$ cat config.mk
export PLATFORM = asap7
export DESIGN_NAME = tqvp_uart_tx_fifo_flat
export DESIGN_NICKNAME = d
export VERILOG_FILES = /design/src/rtl/tqvp_uart_tx_fifo_if.sv /design/src/rtl/tqvp_uart_tx_fifo.sv /design/src/flat_wrapper.sv
export SDC_FILE = /design/constraint.sdc
export NUM_CORES = 1
export LEC_CHECK = 0
export BUFFER_PORTS_ARGS = -buffer_cell BUFx2_ASAP7_75t_R
export CELL_PAD_IN_SITES_DETAIL_PLACEMENT = 0
export CELL_PAD_IN_SITES_GLOBAL_PLACEMENT = 2
export CORE_MARGIN = 1
export CORE_UTILIZATION = 44
export CORNER = WC
export DETAILED_ROUTE_END_ITERATION = 8
export PLACE_DENSITY_LB_ADDON = 0.1
export RECOVER_POWER = 25
export SLEW_MARGIN = 20
export SYNTH_ARGS = -nofsm -noshare
export SYNTH_HDL_FRONTEND = slang
export SYNTH_SLANG_ARGS = --single-unit
$ cat constraint.sdc
# times in ps, capacitances in fF
create_clock -name clk -period 1245 [get_ports clk]
set_input_delay 311.25 -clock clk [delete_from_list [all_inputs] [get_ports clk]]
set_output_delay 311.25 -clock clk [all_outputs]
set_load 2 [all_outputs]
$ cat src/rtl/tqvp_uart_tx_fifo_if.sv
// Bundle of the CPU-side write port, status flags and the transmitter
// enable/busy handshake of tqvp_uart_tx_fifo.
// Handshake: the FIFO pulses uart_tx_en for exactly one cycle with
// uart_tx_data valid in that cycle. The transmitter answers by raising
// uart_tx_busy from the following cycle until its frame is done. The FIFO
// issues no new uart_tx_en until it has seen uart_tx_busy low again.
// feeder_state is a debug view of the feeder FSM: 0=IDLE, 1=SENT, 2=WAIT.
interface tqvp_uart_tx_fifo_if #(
    parameter int PAYLOAD_BITS = 8,
    parameter int LEVEL_BITS   = 4
);
    logic                    wr_en;
    logic [PAYLOAD_BITS-1:0] wr_data;
    logic                    clear_overflow;
    logic                    full;
    logic                    empty;
    logic [LEVEL_BITS-1:0]   level;
    logic                    overflow;
    logic                    tx_irq;
    logic                    uart_tx_en;
    logic [PAYLOAD_BITS-1:0] uart_tx_data;
    logic                    uart_tx_busy;
    logic [1:0]              feeder_state;

    // CPU / transmitter side
    modport master (
        output wr_en, wr_data, clear_overflow, uart_tx_busy,
        input  full, empty, level, overflow, tx_irq,
        input  uart_tx_en, uart_tx_data, feeder_state
    );

    // FIFO side
    modport slave (
        input  wr_en, wr_data, clear_overflow, uart_tx_busy,
        output full, empty, level, overflow, tx_irq,
        output uart_tx_en, uart_tx_data, feeder_state
    );
endinterface

$ cat src/rtl/tqvp_uart_tx_fifo.sv
// Transmit byte FIFO for the tinyQV UART: the CPU pushes bytes, a three-state
// feeder (IDLE/SENT/WAIT) hands them one at a time to the transmitter.
// Optional low-watermark interrupt: define UART_TX_FIFO_IRQ_EN to build it;
// otherwise tx_irq is tied to 0.
module tqvp_uart_tx_fifo #(
    parameter int DEPTH         = 8,
    parameter int PAYLOAD_BITS  = 8,
    parameter int LEVEL_BITS    = 4,
    parameter int IRQ_THRESHOLD = 2
) (
    input  logic                   clk,
    input  logic                   reset,
    tqvp_uart_tx_fifo_if.slave     bus
);
    localparam int PTR_BITS = $clog2(DEPTH);

    typedef enum logic [1:0] {
        ST_IDLE = 2'd0,
        ST_SENT = 2'd1,
        ST_WAIT = 2'd2
    } feeder_state_e;

    logic [PAYLOAD_BITS-1:0] mem_q [DEPTH];
    logic [PTR_BITS-1:0]     rd_ptr_q, rd_ptr_d;
    logic [PTR_BITS-1:0]     wr_ptr_q, wr_ptr_d;
    logic [LEVEL_BITS-1:0]   level_q, level_d;
    logic                    empty_q, empty_d;
    logic                    full_q, full_d;
    logic                    overflow_q, overflow_d;
    logic                    tx_en_q, tx_en_d;
    logic [PAYLOAD_BITS-1:0] tx_data_q, tx_data_d;
    feeder_state_e           state_q, state_d;
    logic                    push, pop, drop;

    // Write acceptance uses the registered full flag, so a write while full is
    // dropped even if the feeder pops on the same edge.
    assign push = bus.wr_en && !full_q;
    assign drop = bus.wr_en && full_q;

    // Feeder FSM: pop one byte when the transmitter is idle, pulse enable,
    // then skip a cycle (busy lags enable) and wait for busy to clear.
    always_comb begin
        state_d   = state_q;
        tx_en_d   = 1'b0;
        tx_data_d = tx_data_q;
        pop       = 1'b0;
        case (state_q)
            ST_IDLE: begin
                if (!empty_q && !bus.uart_tx_busy) begin
                    pop       = 1'b1;
                    tx_en_d   = 1'b1;
                    tx_data_d = mem_q[rd_ptr_q];
                    state_d   = ST_SENT;
                end
            end
            ST_SENT: state_d = ST_WAIT;
            ST_WAIT: begin
                if (!bus.uart_tx_busy) begin
                    state_d = ST_IDLE;
                end
            end
            default: state_d = ST_IDLE;
        endcase
    end

    // Pointer, occupancy and sticky overflow next-state.
    always_comb begin
        wr_ptr_d   = push ? wr_ptr_q + PTR_BITS'(1) : wr_ptr_q;
        rd_ptr_d   = pop ? rd_ptr_q + PTR_BITS'(1) : rd_ptr_q;
        level_d    = level_q + LEVEL_BITS'(push) - LEVEL_BITS'(pop);
        empty_d    = (level_d == '0);
        full_d     = (level_d == LEVEL_BITS'(DEPTH));
        overflow_d = overflow_q;
        if (bus.clear_overflow) begin
            overflow_d = 1'b0;
        end
        if (drop) begin
            overflow_d = 1'b1;
        end
    end

    // Control and status registers with synchronous reset.
    always_ff @(posedge clk) begin
        if (reset) begin
            state_q    <= ST_IDLE;
            rd_ptr_q   <= '0;
            wr_ptr_q   <= '0;
            level_q    <= '0;
            empty_q    <= 1'b1;
            full_q     <= 1'b0;
            overflow_q <= 1'b0;
            tx_en_q    <= 1'b0;
            tx_data_q  <= '0;
        end else begin
            state_q    <= state_d;
            rd_ptr_q   <= rd_ptr_d;
            wr_ptr_q   <= wr_ptr_d;
            level_q    <= level_d;
            empty_q    <= empty_d;
            full_q     <= full_d;
            overflow_q <= overflow_d;
            tx_en_q    <= tx_en_d;
            tx_data_q  <= tx_data_d;
        end
    end

    // Storage array; contents are don't-care after reset, so no reset here.
    always_ff @(posedge clk) begin
        if (!reset && push) begin
            mem_q[wr_ptr_q] <= bus.wr_data;
        end
    end

`ifdef UART_TX_FIFO_IRQ_EN
    logic tx_irq_q;
    logic tx_irq_d;

    // Compare against the next level so the interrupt moves on the same edge
    // as level itself.
    assign tx_irq_d = (level_d <= LEVEL_BITS'(IRQ_THRESHOLD));

    // Registered low-watermark interrupt, held low on the reset edge.
    always_ff @(posedge clk) begin
        if (reset) begin
            tx_irq_q <= 1'b0;
        end else begin
            tx_irq_q <= tx_irq_d;
        end
    end

    assign bus.tx_irq = tx_irq_q;
`else
    // Threshold only matters for the interrupt build; tie it off here.
    logic unused_irq_threshold;
    assign unused_irq_threshold = ^IRQ_THRESHOLD;
    assign bus.tx_irq           = 1'b0;
`endif

    assign bus.full         = full_q;
    assign bus.empty        = empty_q;
    assign bus.level        = level_q;
    assign bus.overflow     = overflow_q;
    assign bus.uart_tx_en   = tx_en_q;
    assign bus.uart_tx_data = tx_data_q;
    assign bus.feeder_state = state_q;
endmodule
$ cat src/flat_wrapper.sv
// flat-port wrapper written by rule: the top's interface ports become plain ports
module tqvp_uart_tx_fifo_flat 
#(
    parameter int DEPTH         = 8,
    parameter int PAYLOAD_BITS  = 8,
    parameter int LEVEL_BITS    = 4,
    parameter int IRQ_THRESHOLD = 2
)
  (clk, reset, bus_wr_en, bus_wr_data, bus_clear_overflow, bus_uart_tx_busy, bus_full, bus_empty, bus_level, bus_overflow, bus_tx_irq, bus_uart_tx_en, bus_uart_tx_data, bus_feeder_state);
  tqvp_uart_tx_fifo_if #(.PAYLOAD_BITS(PAYLOAD_BITS), .LEVEL_BITS(LEVEL_BITS)) bus_i ();
  input  logic clk;
  input  logic reset;
  input wire logic [$bits(bus_i.wr_en)-1:0] bus_wr_en;
  input wire logic [$bits(bus_i.wr_data)-1:0] bus_wr_data;
  input wire logic [$bits(bus_i.clear_overflow)-1:0] bus_clear_overflow;
  input wire logic [$bits(bus_i.uart_tx_busy)-1:0] bus_uart_tx_busy;
  output wire logic [$bits(bus_i.full)-1:0] bus_full;
  output wire logic [$bits(bus_i.empty)-1:0] bus_empty;
  output wire logic [$bits(bus_i.level)-1:0] bus_level;
  output wire logic [$bits(bus_i.overflow)-1:0] bus_overflow;
  output wire logic [$bits(bus_i.tx_irq)-1:0] bus_tx_irq;
  output wire logic [$bits(bus_i.uart_tx_en)-1:0] bus_uart_tx_en;
  output wire logic [$bits(bus_i.uart_tx_data)-1:0] bus_uart_tx_data;
  output wire logic [$bits(bus_i.feeder_state)-1:0] bus_feeder_state;
  assign bus_i.wr_en = bus_wr_en;
  assign bus_i.wr_data = bus_wr_data;
  assign bus_i.clear_overflow = bus_clear_overflow;
  assign bus_i.uart_tx_busy = bus_uart_tx_busy;
  assign bus_full = bus_i.full;
  assign bus_empty = bus_i.empty;
  assign bus_level = bus_i.level;
  assign bus_overflow = bus_i.overflow;
  assign bus_tx_irq = bus_i.tx_irq;
  assign bus_uart_tx_en = bus_i.uart_tx_en;
  assign bus_uart_tx_data = bus_i.uart_tx_data;
  assign bus_feeder_state = bus_i.feeder_state;
  tqvp_uart_tx_fifo #(.DEPTH(DEPTH), .PAYLOAD_BITS(PAYLOAD_BITS), .LEVEL_BITS(LEVEL_BITS), .IRQ_THRESHOLD(IRQ_THRESHOLD)) u_core (.clk(clk), .reset(reset), .bus(bus_i));
endmodule
$ cat asap7_excerpts/config.mk
# From asap7/config.mk (excerpt)
# The design's config.mk overrides what is set with ?=.
export DONT_USE_CELLS          = *x1p*_ASAP7* *xp*_ASAP7*
export DONT_USE_CELLS          += SDF* ICG*
export MIN_ROUTING_LAYER       ?= M2
export MIN_CLK_ROUTING_LAYER   ?= M4
export MAX_ROUTING_LAYER       ?= M7
$ cat asap7_excerpts/tech.lef
# From asap7/lef/asap7_tech_1x_201209.lef (excerpt)
LAYER M2
  TYPE ROUTING ;
  DIRECTION HORIZONTAL ;
  WIDTH 0.018 ;
  PITCH 0.045 0.036 ;
END M2
LAYER M3
  TYPE ROUTING ;
  DIRECTION VERTICAL ;
  PITCH 0.036 ;
  WIDTH 0.018 ;
END M3
LAYER M4
  TYPE ROUTING ;
  DIRECTION HORIZONTAL ;
  PITCH 0.048 ;
  WIDTH 0.024 ;
END M4
LAYER M5
  TYPE ROUTING ;
  DIRECTION VERTICAL ;
  PITCH 0.048 ;
  WIDTH 0.024 ;
END M5
LAYER M6
  TYPE ROUTING ;
  DIRECTION HORIZONTAL ;
  PITCH 0.064 ;
  WIDTH 0.032 ;
END M6
LAYER M7
  TYPE ROUTING ;
  DIRECTION VERTICAL ;
  PITCH 0.064 ;
  WIDTH 0.032 ;
  TYPE ROUTING ;
  DIRECTION VERTICAL ;
END M7
# From asap7/lef/asap7sc7p5t_28_R_1x_220121a.lef (excerpt)
SITE asap7sc7p5t
  CLASS CORE ;
  SIZE 0.054 BY 0.270 ;
END asap7sc7p5t
$ cat asap7_excerpts/setRC.tcl
# From asap7/setRC.tcl (excerpt)
# kohm/um and fF/um, for estimates until the routed wires are extracted.
set_layer_rc -layer M2 -resistance 4.62311E-02 -capacitance 1.84542E-01
set_layer_rc -layer M3 -resistance 3.63251E-02 -capacitance 1.53955E-01
set_layer_rc -layer M4 -resistance 2.03083E-02 -capacitance 1.89434E-01
set_layer_rc -layer M5 -resistance 1.93005E-02 -capacitance 1.71593E-01
set_layer_rc -layer M6 -resistance 1.18619E-02 -capacitance 1.76146E-01
set_layer_rc -layer M7 -resistance 1.25311E-02 -capacitance 1.47030E-01
set_wire_rc -signal -resistance 3.23151E-02 -capacitance 1.73323E-01
set_wire_rc -clock -resistance 5.13971E-02 -capacitance 1.44549E-01
$ cat asap7_excerpts/cells.lib
/* Excerpt of the cell library that the flow read, with its values unchanged. It holds, for a
   selection of cell families, the type with the most instances after synthesis of the first run.
   Some cells of the worst setup path after layout of the first run are included. Delay tables are
   given for some arcs of that path, cut to the rows and columns near its slews and loads. Of an
   arc's conditions, only those that set its delay on the path are kept. Further tables are
   examples, with their first few index points only. Units and nominal conditions, the same in each
   file, are given once. Everything else is left out. */
/* asap7/lib/NLDM/asap7sc7p5t_INVBUF_RVT_SS_nldm_220122.lib.gz */
library (asap7sc7p5t_INVBUF_RVT_SS_nldm_211120) {
  delay_model : table_lookup;
  capacitive_load_unit (1,ff);
  leakage_power_unit : "1pW";
  time_unit : "1ps";
  voltage_unit : "1V";
  input_threshold_pct_fall : 50;
  input_threshold_pct_rise : 50;
  nom_temperature : 100;
  nom_voltage : 0.63;
  output_threshold_pct_fall : 50;
  output_threshold_pct_rise : 50;
  slew_lower_threshold_pct_fall : 10;
  slew_lower_threshold_pct_rise : 10;
  slew_upper_threshold_pct_fall : 90;
  slew_upper_threshold_pct_rise : 90;
  operating_conditions (PVT_0P63V_100C) {
    process : 1;
    temperature : 100;
    voltage : 0.63;
  }
  lu_table_template (delay_template_7x7_x1) {
    variable_1 : input_net_transition;
    variable_2 : total_output_net_capacitance;
  }
  cell (BUFx2_ASAP7_75t_R) {
    area : 0.0729;
    pin (Y) {
      direction : output;
      function : "A";
      timing () {
        related_pin : "A";
        timing_sense : positive_unate;
        timing_type : combinational;
        cell_fall (delay_template_7x7_x1) {
          index_1 ("5, 10");
          index_2 ("1.44, 2.88, 5.76");
          values ( \
            "27.6902, 32.3373, 40.2369", \
            "29.3422, 33.9744, 41.8852" \
          );
        }
      }
    }
    pin (A) {
      direction : input;
      capacitance : 0.5065;
    }
  }
  cell (INVx1_ASAP7_75t_R) {
    area : 0.04374;
    leakage_power () {
      value : 707.158;
    }
    pin (Y) {
      direction : output;
      function : "!A";
    }
    pin (A) {
      direction : input;
      capacitance : 0.578766;
    }
  }
}
/* asap7/lib/NLDM/asap7sc7p5t_OA_RVT_SS_nldm_211120.lib.gz */
library (asap7sc7p5t_OA_RVT_SS_nldm_211120) {
  cell (OA21x2_ASAP7_75t_R) {
    area : 0.10206;
    leakage_power () {
      value : 2495.68;
    }
    pin (Y) {
      direction : output;
      function : "(A1 * B) + (A2 * B)";
    }
    pin (A1) {
      direction : input;
      capacitance : 0.513005;
    }
    pin (A2) {
      direction : input;
      capacitance : 0.542924;
    }
    pin (B) {
      direction : input;
      capacitance : 0.531608;
    }
  }
}
/* asap7/lib/NLDM/asap7sc7p5t_SEQ_RVT_SS_nldm_220123.lib */
library (asap7sc7p5t_SEQ_RVT_SS_nldm_220123) {
  power_lut_template (passive_power_template_7x1) {
    variable_1 : input_transition_time;
  }
  cell (DFFHQNx1_ASAP7_75t_R) {
    area : 0.2916;
    leakage_power () {
      value : 3148.24;
    }
    pin (QN) {
      direction : output;
      function : "IQN";
    }
    pin (CLK) {
      direction : input;
      capacitance : 0.446638;
      internal_power () {
        when : "(!D * !QN)";
        fall_power (passive_power_template_7x1) {
          index_1 ("5, 10");
          values ( \
            "0.451302, 0.449199" \
          );
        }
      }
    }
    pin (D) {
      direction : input;
      capacitance : 0.524726;
    }
    ff (IQN,IQNN) {
      clocked_on : "CLK";
      next_state : "!D";
    }
  }
}
/* asap7/lib/NLDM/asap7sc7p5t_SIMPLE_RVT_SS_nldm_211120.lib.gz */
library (asap7sc7p5t_SIMPLE_RVT_SS_nldm_211120) {
  lu_table_template (delay_template_7x7_x1) {
    variable_1 : input_net_transition;
    variable_2 : total_output_net_capacitance;
  }
  power_lut_template (power_template_7x7_x1) {
    variable_1 : input_transition_time;
    variable_2 : total_output_net_capacitance;
  }
  cell (AND2x2_ASAP7_75t_R) {
    area : 0.08748;
    pin (Y) {
      direction : output;
      function : "(A * B)";
      timing () {
        related_pin : "B";
        timing_sense : positive_unate;
        timing_type : combinational;
        cell_fall (delay_template_7x7_x1) {
          index_1 ("40, 80, 160");
          index_2 ("1.44, 2.88, 5.76");
          values ( \
            "40.9098, 45.5245, 53.4123", \
            "52.0512, 57.0897, 65.2995", \
            "67.3305, 72.7524, 81.4372" \
          );
        }
      }
    }
    pin (A) {
      direction : input;
      capacitance : 0.447496;
    }
    pin (B) {
      direction : input;
      capacitance : 0.490388;
    }
  }
  cell (AND4x2_ASAP7_75t_R) {
    area : 0.11664;
    pin (Y) {
      direction : output;
      function : "(A * B * C * D)";
      timing () {
        related_pin : "D";
        timing_sense : positive_unate;
        timing_type : combinational;
        cell_rise (delay_template_7x7_x1) {
          index_1 ("10, 20, 40, 80");
          index_2 ("1.44, 2.88, 5.76");
          values ( \
            "53.3875, 60.7908, 72.8452", \
            "55.3168, 62.7108, 74.7944", \
            "58.718, 66.1273, 78.1732", \
            "64.6228, 72.1433, 84.1994" \
          );
        }
      }
    }
    pin (A) {
      direction : input;
      capacitance : 0.551918;
    }
    pin (B) {
      direction : input;
      capacitance : 0.510145;
    }
    pin (C) {
      direction : input;
      capacitance : 0.506516;
    }
    pin (D) {
      direction : input;
      capacitance : 0.524189;
    }
  }
  cell (FAx1_ASAP7_75t_R) {
    area : 0.20412;
    pin (CON) {
      direction : output;
      function : "(!A * !B) + (!A * !CI) + (!B * !CI)";
      timing () {
        related_pin : "CI";
        timing_sense : negative_unate;
        timing_type : combinational;
        when : "(!A * B)";
        cell_rise (delay_template_7x7_x1) {
          index_1 ("10, 20");
          index_2 ("0.72, 1.44");
          values ( \
            "29.31, 38.8267", \
            "32.0129, 41.5366" \
          );
        }
      }
    }
    pin (SN) {
      direction : output;
      function : "(A * B * !CI) + (A * !B * CI) + (!A * B * CI) + (!A * !B * !CI)";
    }
    pin (A) {
      direction : input;
      capacitance : 1.68142;
    }
    pin (B) {
      direction : input;
      capacitance : 1.83977;
    }
    pin (CI) {
      direction : input;
      capacitance : 1.3961;
    }
  }
  cell (NAND2x1_ASAP7_75t_R) {
    area : 0.08748;
    leakage_power () {
      value : 1019.9;
    }
    pin (Y) {
      direction : output;
      function : "(!A) + (!B)";
      internal_power () {
        related_pin : "B";
        rise_power (power_template_7x7_x1) {
          index_1 ("5, 10");
          index_2 ("0.72, 1.44");
          values ( \
            "0.154834, 0.159677", \
            "0.148475, 0.154539" \
          );
        }
      }
    }
    pin (A) {
      direction : input;
      capacitance : 0.924899;
    }
    pin (B) {
      direction : input;
      capacitance : 0.924444;
    }
  }
  cell (OR4x1_ASAP7_75t_R) {
    area : 0.10206;
    pin (Y) {
      direction : output;
      function : "(A) + (B) + (C) + (D)";
      timing () {
        related_pin : "D";
        timing_sense : positive_unate;
        timing_type : combinational;
        cell_fall (delay_template_7x7_x1) {
          index_1 ("5, 10, 20");
          index_2 ("11.52, 23.04");
          values ( \
            "119.582, 175.923", \
            "120.609, 176.954", \
            "122.403, 178.752" \
          );
        }
      }
    }
    pin (A) {
      direction : input;
      capacitance : 0.553988;
    }
    pin (B) {
      direction : input;
      capacitance : 0.50988;
    }
    pin (C) {
      direction : input;
      capacitance : 0.505853;
    }
    pin (D) {
      direction : input;
      capacitance : 0.524946;
    }
  }
  cell (XNOR2x2_ASAP7_75t_R) {
    area : 0.16038;
    pin (Y) {
      direction : output;
      function : "(A * B) + (!A * !B)";
      timing () {
        related_pin : "B";
        timing_sense : negative_unate;
        timing_type : combinational;
        when : "!A";
        cell_rise (delay_template_7x7_x1) {
          index_1 ("5, 10, 20");
          index_2 ("1.44, 2.88");
          values ( \
            "42.586, 47.8199", \
            "43.8185, 49.056", \
            "46.7809, 52.0103" \
          );
        }
      }
    }
    pin (A) {
      direction : input;
      capacitance : 0.902191;
    }
    pin (B) {
      direction : input;
      capacitance : 0.858791;
    }
  }
}
Cells and area after synthesis of the first run, for the excerpt's cell types
{ "synth_cell_usage": {"columns": ["lib_cell", "n", "area_um2"], "rows": [
  ["NAND2x1", 107, 9.360],
  ["DFFHQNx1", 88, 25.661],
  ["OA21x2", 64, 6.532],
  ["INVx1", 58, 2.537],
  ["AND2x2", 10, 0.875],
  ["BUFx2", 10, 0.729],
  ["XNOR2x2", 4, 0.642],
  ["FAx1", 1, 0.204],
  ["AND4x2", 1, 0.117],
  ["types not in the excerpt (23)", 110, 13.457],
  ["all cells", 453, 60.113]
]} }

Worst setup path after layout of the first run, arc by arc
Extracted parasitics: loads include the wires, and delays are computed at the effective capacitance, not at the whole load.
{ "layout_launch": {"path_kind": "in2reg", "port_arrival_ps": 311.2} }
{ "layout_path_arcs": {"columns": ["lib_cell", "pins", "edges", "wire_delay_in_ps", "input_transition_ps", "load_fF", "cell_delay_ps"], "rows": [
  ["BUFx2", "A->Y", "fall->fall", 0.0, 0.1, 1.88, 27.5],
  ["OR4x1", "D->Y", "fall->fall", 0.1, 17.3, 21.23, 167.3],
  ["XNOR2x1", "B->Y", "fall->fall", 2.6, 237.7, 1.44, 72.0],
  ["AND2x2", "B->Y", "fall->fall", 0.1, 66.0, 1.61, 48.7],
  ["FAx1", "CI->CON", "fall->rise", 0.1, 17.8, 0.91, 34.0],
  ["XNOR2x2", "B->Y", "rise->fall", 0.1, 65.4, 0.99, 64.5],
  ["XNOR2x2", "B->Y", "fall->rise", 0.1, 16.9, 1.60, 46.4],
  ["AND2x2", "B->Y", "rise->rise", 0.1, 20.9, 1.63, 33.8],
  ["AND4x2", "D->Y", "rise->rise", 0.1, 21.7, 0.65, 51.5]
]} }
{ "layout_capture": {"arrival_time_ps": 860.3, "t_required_ps": 1315.1, "setup_slack_ps": 454.9} }

==> flow_metrics.env, run 1 <==
export IMPL_viasPerCell=6.38
export IMPL_p_comb_share_pct=28.5
export IMPL_crit_slowest_cell="OR4x1"
export IMPL_cp_startpoint="bus_uart_tx_busy"
export IMPL_switchingPower_mw=0.0600
export IMPL_max_stage_delay_ps=167
export IMPL_total_leakage_power_nw=798
export IMPL_arrival_ps=860
export IMPL_first_global_vias=3131
export IMPL_rr_worst_depth=9
export IMPL_r2r_end="u_core.bus.full$_SDFF_PP0_"
export IMPL_ys_seq_area_share_pct=42.7
export IMPL_sw_frac_of_total_pct=28.7
export IMPL_h_tree_depth=3
export IMPL_postCtsSetupBuffers=0
export IMPL_worst_slack_ps=455
export IMPL_cts_resized=0
export IMPL_gp_congestion=0.524
export IMPL_synth_warning_count=1
export IMPL_intPower_mw=0.148
export IMPL_dr_total_vias=3585
export IMPL_worst_path_max_fanout=23
export IMPL_die_h_um=13.7
export IMPL_worstPathRequired_ps=1315
export IMPL_fin_skew_ps=7.33
export IMPL_grt_max_degree=35
export IMPL_dpl_hpwl_um=664
export IMPL_hold_viol=0
export IMPL_ys_ff_latch=88
export IMPL_fin_nets=487
export IMPL_die_area_sq_um=187
export IMPL_syn_area_sq_um=60.1
export IMPL_status="complete, but fails checks"
export IMPL_clockBufferDepth=2
export IMPL_cts_tree="done"
export IMPL_cp_endpoint="u_core.bus.full$_SDFF_PP0_"
export IMPL_cts_root_buffer="BUFx4"
export IMPL_syn_avg_cell_area_sq_um=0.133
export IMPL_p_per_area_nw_per_um2=3280
export IMPL_finalSetupViolations=0
export IMPL_worst_path_stages=9
export IMPL_postRouteAntennaNets=0
export IMPL_crit_buf_inv=1
export IMPL_critical_path_top_delay_family="simple AND/OR/NAND/NOR gates"
export IMPL_dpl_instance_area_sq_um=60.5
export IMPL_io_buffers=30
export IMPL_die_x_um=13.7
export IMPL_maxSlewHeadroom_pct=-1.01
export IMPL_overflow=0
export IMPL_final_max_slew_viol_count=23
export IMPL_start_kind="input port"
export IMPL_grt_setup_unrepaired="false"
export IMPL_fmax_ghz=1.27
export IMPL_grt_usage_pct=6.96
export IMPL_fin_area_sq_um=63.7
export IMPL_fin_crit_ps=790
export IMPL_r2r_slack_ps=585
export IMPL_area_delta_synth_final_pct=5.89
export IMPL_cp_cell_sequence="BUFx2 > OR4x1 > XNOR2x1 > AND2x2 > FAx1 > XNOR2x2 > XNOR2x2 > AND2x2 > AND4x2"
export IMPL_clock_sinks=88
export IMPL_cts_buffers_inserted=9
export IMPL_ios=32
export IMPL_num_rows=42
export IMPL_clk_pin_slew_ps=37
export IMPL_first_pass_iters=3
export IMPL_post_drt_wl_per_cell_um=1.84
export IMPL_start_util_pct=45.7
export IMPL_layout_drive_gt1_share_pct=38.5
export IMPL_worstHoldPathType="flop to flop"
export IMPL_pre_cts_ws_ps=404
export IMPL_p_clk_share_pct=23.2
export IMPL_irDropWorstVdd_v=0.000880
export IMPL_violations="max-slew violations"
export IMPL_pwr_share_seq_pct=48.3
export IMPL_synth_cells=453
export IMPL_reg2reg_from="u_core.bus.feeder_state[0]$_SDFFE_PP0P_"
export IMPL_grt_pass1_wl_mm=1.63
export IMPL_tightest_slew_ps=323
export IMPL_drtIter0Drc=34
export IMPL_synth_nets=467
export IMPL_antenna_cells=0
export IMPL_insertion_delay_ps=95
export IMPL_fin_setup_tns_ps=0
export IMPL_cts_hold_buf=0
export IMPL_drcViolationCount=0
export IMPL_endpoint_kind="flop"
export IMPL_routed_wl_mm=1.04
export IMPL_critPathKind="input port to flop"
export IMPL_period_share_pct=63.5
export IMPL_holdPathStages=2
export IMPL_fp_coreArea_sq_um=132
export IMPL_synthDistinctLibCells=32
export IMPL_cap_violations=0
==> layout make-up <==
class                   count  area (sq um)
flip-flops and latches     88          25.7
multi-input cells         274          27.3
clock buffers              14          2.08
repair buffers             39          3.25
tie cells                   1        0.0437
well taps                  84          2.45
clock inverters             2         0.146
fillers                   700          68.0
inverters                  60          2.65
==> per-layer routing <==
layer | wire [um] | share of wire, % | GRT usage (%)
M4 | 48 | 4.6 | 1.98
M3 | 454 | 44 | 12.2
M2 | 510 | 49 | 17.6
M7 | 0 | 0 | 0
M6 | 0 | 0 | 0
M5 | 23 | 2.2 | 2.41
==> cells in the final DEF, fill, tap and decap left out, types with 3 or more instances in the layout <==
| master | n |
|---|---|
| NAND2x1 | 108 |
| DFFHQNx1 | 87 |
| OA21x2 | 64 |
| INVx1 | 58 |
| OA211x2 | 32 |
| BUFx2 | 31 |
| OR3x1 | 11 |
| AND2x2 | 10 |
| BUFx4 | 9 |
| OR5x1 | 8 |
| AND3x2 | 8 |
| NOR2x1 | 7 |
| AND3x1 | 5 |
| XNOR2x2 | 4 |
| BUFx6f | 4 |
| XNOR2x1 | 3 |
| OR2x2 | 3 |
| BUFx10 | 3 |
| BUFx4f | 3 |
==> cell usage after synthesis <==
cell type	instances	area share, %
INVx1	58	4.2
BUFx12f	7	3.1
AO21x1	1	0.15
OR2x2	3	0.44
AO31x2	1	0.39
AND3x1	5	0.73
AND4x2	1	0.19
INVx2	2	0.19
XOR2x2	2	0.53
DFFHQNx1	88	43
FAx1	1	0.34
AND3x2	8	1.4
OAI21x1	1	0.19
OA211x2	32	6.2
OA21x2	64	11
AND5x1	1	0.19
TIELOx1	1	0.073
AO32x2	1	0.22
BUFx6f	10	2.4
BUFx2	10	1.2
BUFx3	1	0.15
XNOR2x2	4	1.1
NAND2x2	1	0.24
NAND2x1	107	16
NOR2x1	7	1.0
OR4x2	1	0.19
BUFx4f	2	0.39
XNOR2x1	3	0.87
AO22x1	1	0.22
AND2x2	10	1.5
OR3x1	11	1.6
OR5x1	8	1.6
==> state kept, by name (all words and copies together), names as in the netlist <==
signal / flops
u_core.mem_q: 64
u_core.bus.uart_tx_en: 1
u_core.wr_ptr_q: 3
u_core.bus.full: 1
u_core.bus.empty: 1
u_core.bus.uart_tx_data: 8
u_core.rd_ptr_q: 3
u_core.bus.overflow: 1
u_core.bus.feeder_state: 2
u_core.bus.level: 4
==> worst min-delay path, delay by kind of cell, from the launching register on <==
family	cells	cell delay, ps
and+or+nand+nor	1	16
DFF	1	83
AOI/OAI and AO/OA	1	24
==> worst min-delay path by stage <==
stage	startpoint	to	slack, ps
final	u_core.mem_q[1][7]$_DFFE_PP_	u_core.mem_q[1][7]$_DFFE_PP_	97
after global placement	u_core.mem_q[7][5]$_DFFE_PP_	u_core.mem_q[7][5]$_DFFE_PP_	98
after detailed placement	u_core.mem_q[1][5]$_DFFE_PP_	u_core.mem_q[1][5]$_DFFE_PP_	97
after CTS	u_core.mem_q[1][5]$_DFFE_PP_	u_core.mem_q[1][5]$_DFFE_PP_	98
after floorplan	u_core.mem_q[1][5]$_DFFE_PP_	u_core.mem_q[1][5]$_DFFE_PP_	95
after global routing	u_core.mem_q[3][4]$_DFFE_PP_	u_core.mem_q[3][4]$_DFFE_PP_	100
==> cell families (layout without fill, tap and decap cells) <==
logic type               count (synthesis)  after routing  synth area share [%]
AND/OR/NAND/NOR                        163            163                  24.5
AO/OA/AOI/OAI                          101            101                  18.2
buffers and inverters                   90            115                  11.6
flip-flops                              88             88                  42.7
XOR/XNOR                                 9              9                  2.47
adder cells (fa/ha/maj)                  1              1                 0.340
other                                    1              1                0.0728
==> per-stage QoR <==
step	cells	power (mW)	hold WS [ps]	utilization, %
after CTS	554	0.209	97.5	47.7
after floorplan	453	0.156	94.6	-
final	562	0.209	97.0	48.3
after detailed placement	538	0.163	96.9	46.0
after global routing	562	0.216	99.5	48.3
after global placement	538	0.163	97.5	46.0
==> power by group through the flow <==
stage	clock network, mW	registers (mW)	logic [mW]
finish	0.0485	0.101	0.0594
global route	0.0510	0.102	0.0632
CTS	0.0491	0.101	0.0593
detailed placement	0	0.104	0.0590
global placement	0	0.104	0.0587
floorplan	0	0.100	0.0564
(Power assumes the default switching activity.)
==> inputs of run 2 (changes only) <==
--- a/config.mk
+++ b/config.mk
@@ -9,7 +9,7 @@
 export CELL_PAD_IN_SITES_DETAIL_PLACEMENT = 0
 export CELL_PAD_IN_SITES_GLOBAL_PLACEMENT = 2
 export CORE_MARGIN = 1
-export CORE_UTILIZATION = 44
+export CORE_UTILIZATION = 36
 export CORNER = WC
 export DETAILED_ROUTE_END_ITERATION = 8
 export PLACE_DENSITY_LB_ADDON = 0.1
==> constraint.sdc (replaced) <==
# times in ps, capacitances in fF
create_clock -name clk -period 695 [get_ports clk]
set_input_delay 173.75 -clock clk [delete_from_list [all_inputs] [get_ports clk]]
set_output_delay 173.75 -clock clk [all_outputs]
set_load 2 [all_outputs]
==> flow_metrics.env, run 2 (synthesis results as in run 1) <==
export IMPL_status="complete, no violations"
export IMPL_grt_max_degree=68
export IMPL_fp_coreArea_sq_um=163
export IMPL_worst_slack_ps=175
export IMPL_largest_reg_flops=64
export IMPL_tightest_slew_ps=239
export IMPL_clock_sinks=88
export IMPL_p_comb_share_pct=29.7
export IMPL_cts_buffers_inserted=9
export IMPL_io_buffers=30
export IMPL_drtIter0Drc=36
export IMPL_insertion_delay_ps=94
export IMPL_h_tree_depth=3
export IMPL_critPathKind="flop to flop"
export IMPL_clockBufferDepth=2
export IMPL_switchingPower_mw=0.107
export IMPL_cap_violations=0
export IMPL_cts_tree="done"
export IMPL_routed_wl_mm=1.10
export IMPL_grt_setup_unrepaired="false"
export IMPL_fin_setup_tns_ps=0
export IMPL_finalSetupViolations=0
export IMPL_maxSlewHeadroom_pct=25.2
export IMPL_hold_viol=0
export IMPL_layout_common_cells="NAND2x1 (108), DFFHQNx1 (87), OA21x2 (64)"
export IMPL_cp_cell_sequence="INVx2 > OR4x2 > XNOR2x1 > AND2x2 > FAx1 > XNOR2x2 > XNOR2x2 > AND2x2 > AND4x2"
export IMPL_cts_hold_buf=0
export IMPL_first_global_vias=3227
export IMPL_dpl_hpwl_um=718
export IMPL_irDropWorstVdd_v=0.00130
export IMPL_num_rows=47
export IMPL_final_max_slew_viol_count=0
export IMPL_p_per_area_nw_per_um2=5870
export IMPL_area_delta_synth_final_pct=5.72
export IMPL_dr_total_vias=3642
export IMPL_antenna_cells=0
export IMPL_period_share_pct=74.8
export IMPL_die_x_um=14.9
export IMPL_postCtsSetupBuffers=0
export IMPL_intPower_mw=0.265
export IMPL_fin_crit_ps=520
export IMPL_cts_root_buffer="BUFx4"
export IMPL_final_common_cell="NAND2x1"
export IMPL_fin_nets=484
export IMPL_layout_drive_gt1_share_pct=38.2
export IMPL_viasPerCell=6.41
export IMPL_arrival_ps=593
export IMPL_start_kind="flop"
export IMPL_clk_pin_slew_ps=38
export IMPL_pre_cts_ws_ps=82.9
export IMPL_r2r_slack_ps=175
export IMPL_crit_slowest_cell="DFFHQNx1"
export IMPL_worstPathRequired_ps=768
export IMPL_die_h_um=14.9
export IMPL_fin_skew_ps=5.56
export IMPL_cts_resized=0
export IMPL_drcViolationCount=0
export IMPL_first_pass_iters=3
export IMPL_die_area_sq_um=223
export IMPL_post_drt_wl_per_cell_um=1.93
export IMPL_start_util_pct=36.9
export IMPL_grt_usage_pct=6.16
export IMPL_endpoint_kind="flop"
export IMPL_ios=32
export IMPL_gp_congestion=0.533
export IMPL_fmax_ghz=1.92
export IMPL_total_leakage_power_nw=787
export IMPL_p_clk_share_pct=23.2
export IMPL_n_fill_cell=798
export IMPL_worst_path_max_fanout=3
export IMPL_overflow=0
export IMPL_top_register="u_core.mem_q"
export IMPL_grt_pass1_wl_mm=1.69
export IMPL_worstHoldPathType="flop to flop"
export IMPL_sw_frac_of_total_pct=28.7
export IMPL_postRouteAntennaNets=0
export IMPL_pwr_share_seq_pct=47.2
export IMPL_max_stage_delay_ps=96
[run 2: cell type report]
| type | instances | area [sq um] | share of cell area [%] |
|---|---|---|---|
| tap | 94 | 2.74 | 4.31 |
| tie | 1 | 0.0437 | 0.0688 |
| inverter | 60 | 2.65 | 4.18 |
| timing repair buffer | 36 | 2.90 | 4.57 |
| sequential | 88 | 25.7 | 40.4 |
| multi-input combinational | 274 | 27.4 | 43.0 |
| clock buffer | 15 | 2.17 | 3.42 |
[run 2: power by group through the flow]
stage / sequential [mW] / combinational, mW / clock, mW
6_report: 0.176 / 0.111 / 0.0865
3_5_place_dp: 0.181 / 0.111 / 0
3_3_place_gp: 0.181 / 0.111 / 0
4_1_cts: 0.176 / 0.112 / 0.0883
2_1_floorplan: 0.179 / 0.101 / 0
5_1_grt: 0.178 / 0.117 / 0.0919
[run 2: stage by stage]
stage | instances | area (sq um) | hold WS (ps) | power [mW] | utilization, %
after floorplan | 453 | 60.1 | 94.6 | 0.280 | -
after global placement | 549 | 60.9 | 97.4 | 0.292 | 37.4
after detailed placement | 551 | 61.2 | 97.0 | 0.292 | 37.5
after CTS | 566 | 63.4 | 97.6 | 0.376 | 38.8
after global routing | 568 | 63.6 | 100 | 0.387 | 39.0
final | 568 | 63.6 | 97.1 | 0.373 | 39.0
[run 2: metal layers]
metal	global-route usage, %	share of wire [%]	vias up	wire length (um)
M3	11.6	46	107	507
M5	2.23	2.6	0	28
M1	-	-	1488	-
M4	1.84	4.9	26	54
M6	0	0	0	0
M2	14.5	46	2021	506
M7	0	0	-	0
[run 2: final timing paths]
path	cells past startpoint	startpoint	endpoint
setup / recovery	9	u_core.bus.feeder_state[0]$_SDFFE_PP0P_	u_core.bus.full$_SDFF_PP0_
hold / removal	2	u_core.mem_q[5][2]$_DFFE_PP_	u_core.mem_q[5][2]$_DFFE_PP_
setup reg to reg	9	u_core.bus.feeder_state[0]$_SDFFE_PP0P_	u_core.bus.full$_SDFF_PP0_
hold reg to reg	2	u_core.mem_q[5][2]$_DFFE_PP_	u_core.mem_q[5][2]$_DFFE_PP_
[run 2: worst max-delay path, delay by kind of cell (launching register included)]
kind	cells	cell delay, ps
simple gates	4	197
xor+xnor	3	150
fa+ha+maj	1	35
buf+inv	1	20
flops	1	96
==> inputs of run 3 (changes only) <==
--- a/config.mk
+++ b/config.mk
@@ -9,7 +9,7 @@
 export CELL_PAD_IN_SITES_DETAIL_PLACEMENT = 0
 export CELL_PAD_IN_SITES_GLOBAL_PLACEMENT = 2
 export CORE_MARGIN = 1
-export CORE_UTILIZATION = 36
+export CORE_UTILIZATION = 40
 export CORNER = WC
 export DETAILED_ROUTE_END_ITERATION = 8
 export PLACE_DENSITY_LB_ADDON = 0.1
==> constraint.sdc (replaced) <==
# times in ps, capacitances in fF
create_clock -name clk -period 530 [get_ports clk]
set_input_delay 132.5 -clock clk [delete_from_list [all_inputs] [get_ports clk]]
set_output_delay 132.5 -clock clk [all_outputs]
set_load 2 [all_outputs]
==> flow_metrics.env, run 3 (synthesis results as in run 1) <==
export IMPL_status="complete, no violations"
export IMPL_cts_buffers_inserted=9
export IMPL_critical_path_top_delay_family="simple AND/OR/NAND/NOR gates"
export IMPL_routed_wl_mm=1.08
export IMPL_die_h_um=14.3
export IMPL_maxSlewHeadroom_pct=39.2
export IMPL_ios=32
export IMPL_intPower_mw=0.353
export IMPL_endpoint_kind="flop"
export IMPL_hold_viol=0
export IMPL_p_per_area_nw_per_um2=7750
export IMPL_crit_slowest_cell="DFFHQNx1"
export IMPL_min_from="reset"
export IMPL_place_inst=556
export IMPL_period_share_pct=97.6
export IMPL_tightest_slew_ps=195
export IMPL_worstPathRequired_ps=604
export IMPL_reg2reg_from="u_core.bus.feeder_state[0]$_SDFFE_PP0P_"
export IMPL_grt_pass1_wl_mm=1.68
export IMPL_irDropWorstVdd_v=0.00190
export IMPL_fin_skew_ps=6.68
export IMPL_worst_hold_slack_ps=75.7
export IMPL_holdPathStages=2
export IMPL_fmax_ghz=1.93
export IMPL_finalSetupViolations=0
export IMPL_stdcell_count=572
export IMPL_cap_violations=0
export IMPL_fin_setup_tns_ps=0
export IMPL_first_global_vias=3272
export IMPL_rr_worst_depth=9
export IMPL_start_kind="flop"
export IMPL_arrival_ps=592
export IMPL_switchingPower_mw=0.143
export IMPL_fin_nets=491
export IMPL_r2r_slack_ps=13
export IMPL_die_area_sq_um=203
export IMPL_layout_common_cells="NAND2x1 (107), DFFHQNx1 (87), OA21x2 (64)"
export IMPL_layout_drive_gt1_share_pct=39.2
export IMPL_worst_path_max_fanout=3
export IMPL_final_max_slew_viol_count=0
export IMPL_overflow=0
export IMPL_postRouteAntennaNets=0
export IMPL_clk_pin_slew_ps=42
export IMPL_die_x_um=14.3
export IMPL_cts_tree="done"
export IMPL_num_rows=45
export IMPL_start_util_pct=40.5
export IMPL_whs_endpoint="u_core.bus.level[1]$_SDFF_PP0_"
export IMPL_drcViolationCount=0
export IMPL_cts_root_buffer="BUFx4"
export IMPL_crit_buf_inv=1
export IMPL_grt_setup_unrepaired="false"
export IMPL_fin_util_pct=43.2
export IMPL_insertion_delay_ps=95
export IMPL_grt_max_degree=28
export IMPL_clock_sinks=88
export IMPL_area_delta_synth_final_pct=6.55
export IMPL_gp_congestion=0.528
export IMPL_dr_total_vias=3642
export IMPL_pwr_share_seq_pct=47.2
export IMPL_post_drt_wl_per_cell_um=1.89
export IMPL_first_pass_iters=3
export IMPL_fin_crit_ps=517
export IMPL_pre_cts_ws_ps=-29.8
export IMPL_dpl_hpwl_um=696
export IMPL_fp_coreArea_sq_um=148
export IMPL_antenna_cells=0
export IMPL_top_register="u_core.mem_q"
export IMPL_p_clk_share_pct=23.3
export IMPL_r2r_end="u_core.bus.full$_SDFF_PP0_"
export IMPL_worstHoldPathType="input port to flop"
export IMPL_sw_frac_of_total_pct=28.7
export IMPL_worst_slack_ps=12.6
export IMPL_h_tree_depth=3
export IMPL_clockBufferDepth=2
export IMPL_cp_cell_sequence="INVx2 > OR4x2 > XNOR2x1 > AND2x2 > FAx1 > XNOR2x2 > XNOR2x2 > AND2x2 > AND4x2"
export IMPL_total_leakage_power_nw=796
export IMPL_dpl_instance_area_sq_um=61.8
export IMPL_fin_area_sq_um=64.0
export IMPL_critPathKind="flop to flop"
export IMPL_worst_path_stages=9
export IMPL_viasPerCell=6.37
export IMPL_p_comb_share_pct=29.4
export IMPL_grt_usage_pct=6.66
export IMPL_cts_resized=0
export IMPL_drtIter0Drc=56
export IMPL_max_stage_delay_ps=97
export IMPL_largest_reg_flops=64
export IMPL_io_buffers=30
export IMPL_total_power_mw=0.496
export IMPL_final_common_cell="NAND2x1"
## run 3: cell types whose count changed in the layout (fill, tap and decap cells not counted), sizes merged
cell / change
BUF: +7
INV: +1
## run 3: power groups by stage
stage,Clock [mW],Sequential [mW],Combinational (mW)
6_report,0.116,0.234,0.146
5_1_grt,0.122,0.237,0.155
4_1_cts,0.118,0.235,0.147
3_5_place_dp,0,0.241,0.147
3_3_place_gp,0,0.242,0.147
2_1_floorplan,0,0.235,0.132
## run 3: worst max path at each step
stage / startpoint / to
after CTS: u_core.bus.feeder_state[1]$_SDFFE_PP0P_ / u_core.bus.full$_SDFF_PP0_
after detailed placement: bus_uart_tx_busy / u_core.bus.full$_SDFF_PP0_
final: u_core.bus.feeder_state[0]$_SDFFE_PP0P_ / u_core.bus.full$_SDFF_PP0_
after floorplan: bus_uart_tx_busy / u_core.bus.full$_SDFF_PP0_
after global routing: u_core.bus.feeder_state[1]$_SDFFE_PP0P_ / u_core.bus.full$_SDFF_PP0_
after global placement: bus_uart_tx_busy / u_core.bus.full$_SDFF_PP0_
## run 3: layout make-up
class                   instances  area (sq um)
well taps                      90          2.62
multi-input cells             274          27.4
inverters                      60          2.64
fillers                       756          84.2
repair buffers                 43          3.37
clock buffers                  15          2.16
flip-flops and latches         88          25.7
tie cells                       1        0.0437
clock inverters                 1         0.117
## run 3: layer usage
metal,wire length (um),vias to the layer above,track usage (%)
M2,478,2032,15.1
M6,0,0,0
M4,44,20,1.59
M5,24,0,2.31
M7,0,-,0
M3,532,86,13.4
M1,-,1504,-
## run 3: what timing repair did
item,in CTS,in global routing
endpoints found under the setup margin,0,1
setup buffers,0,0
hold buffers,0,0
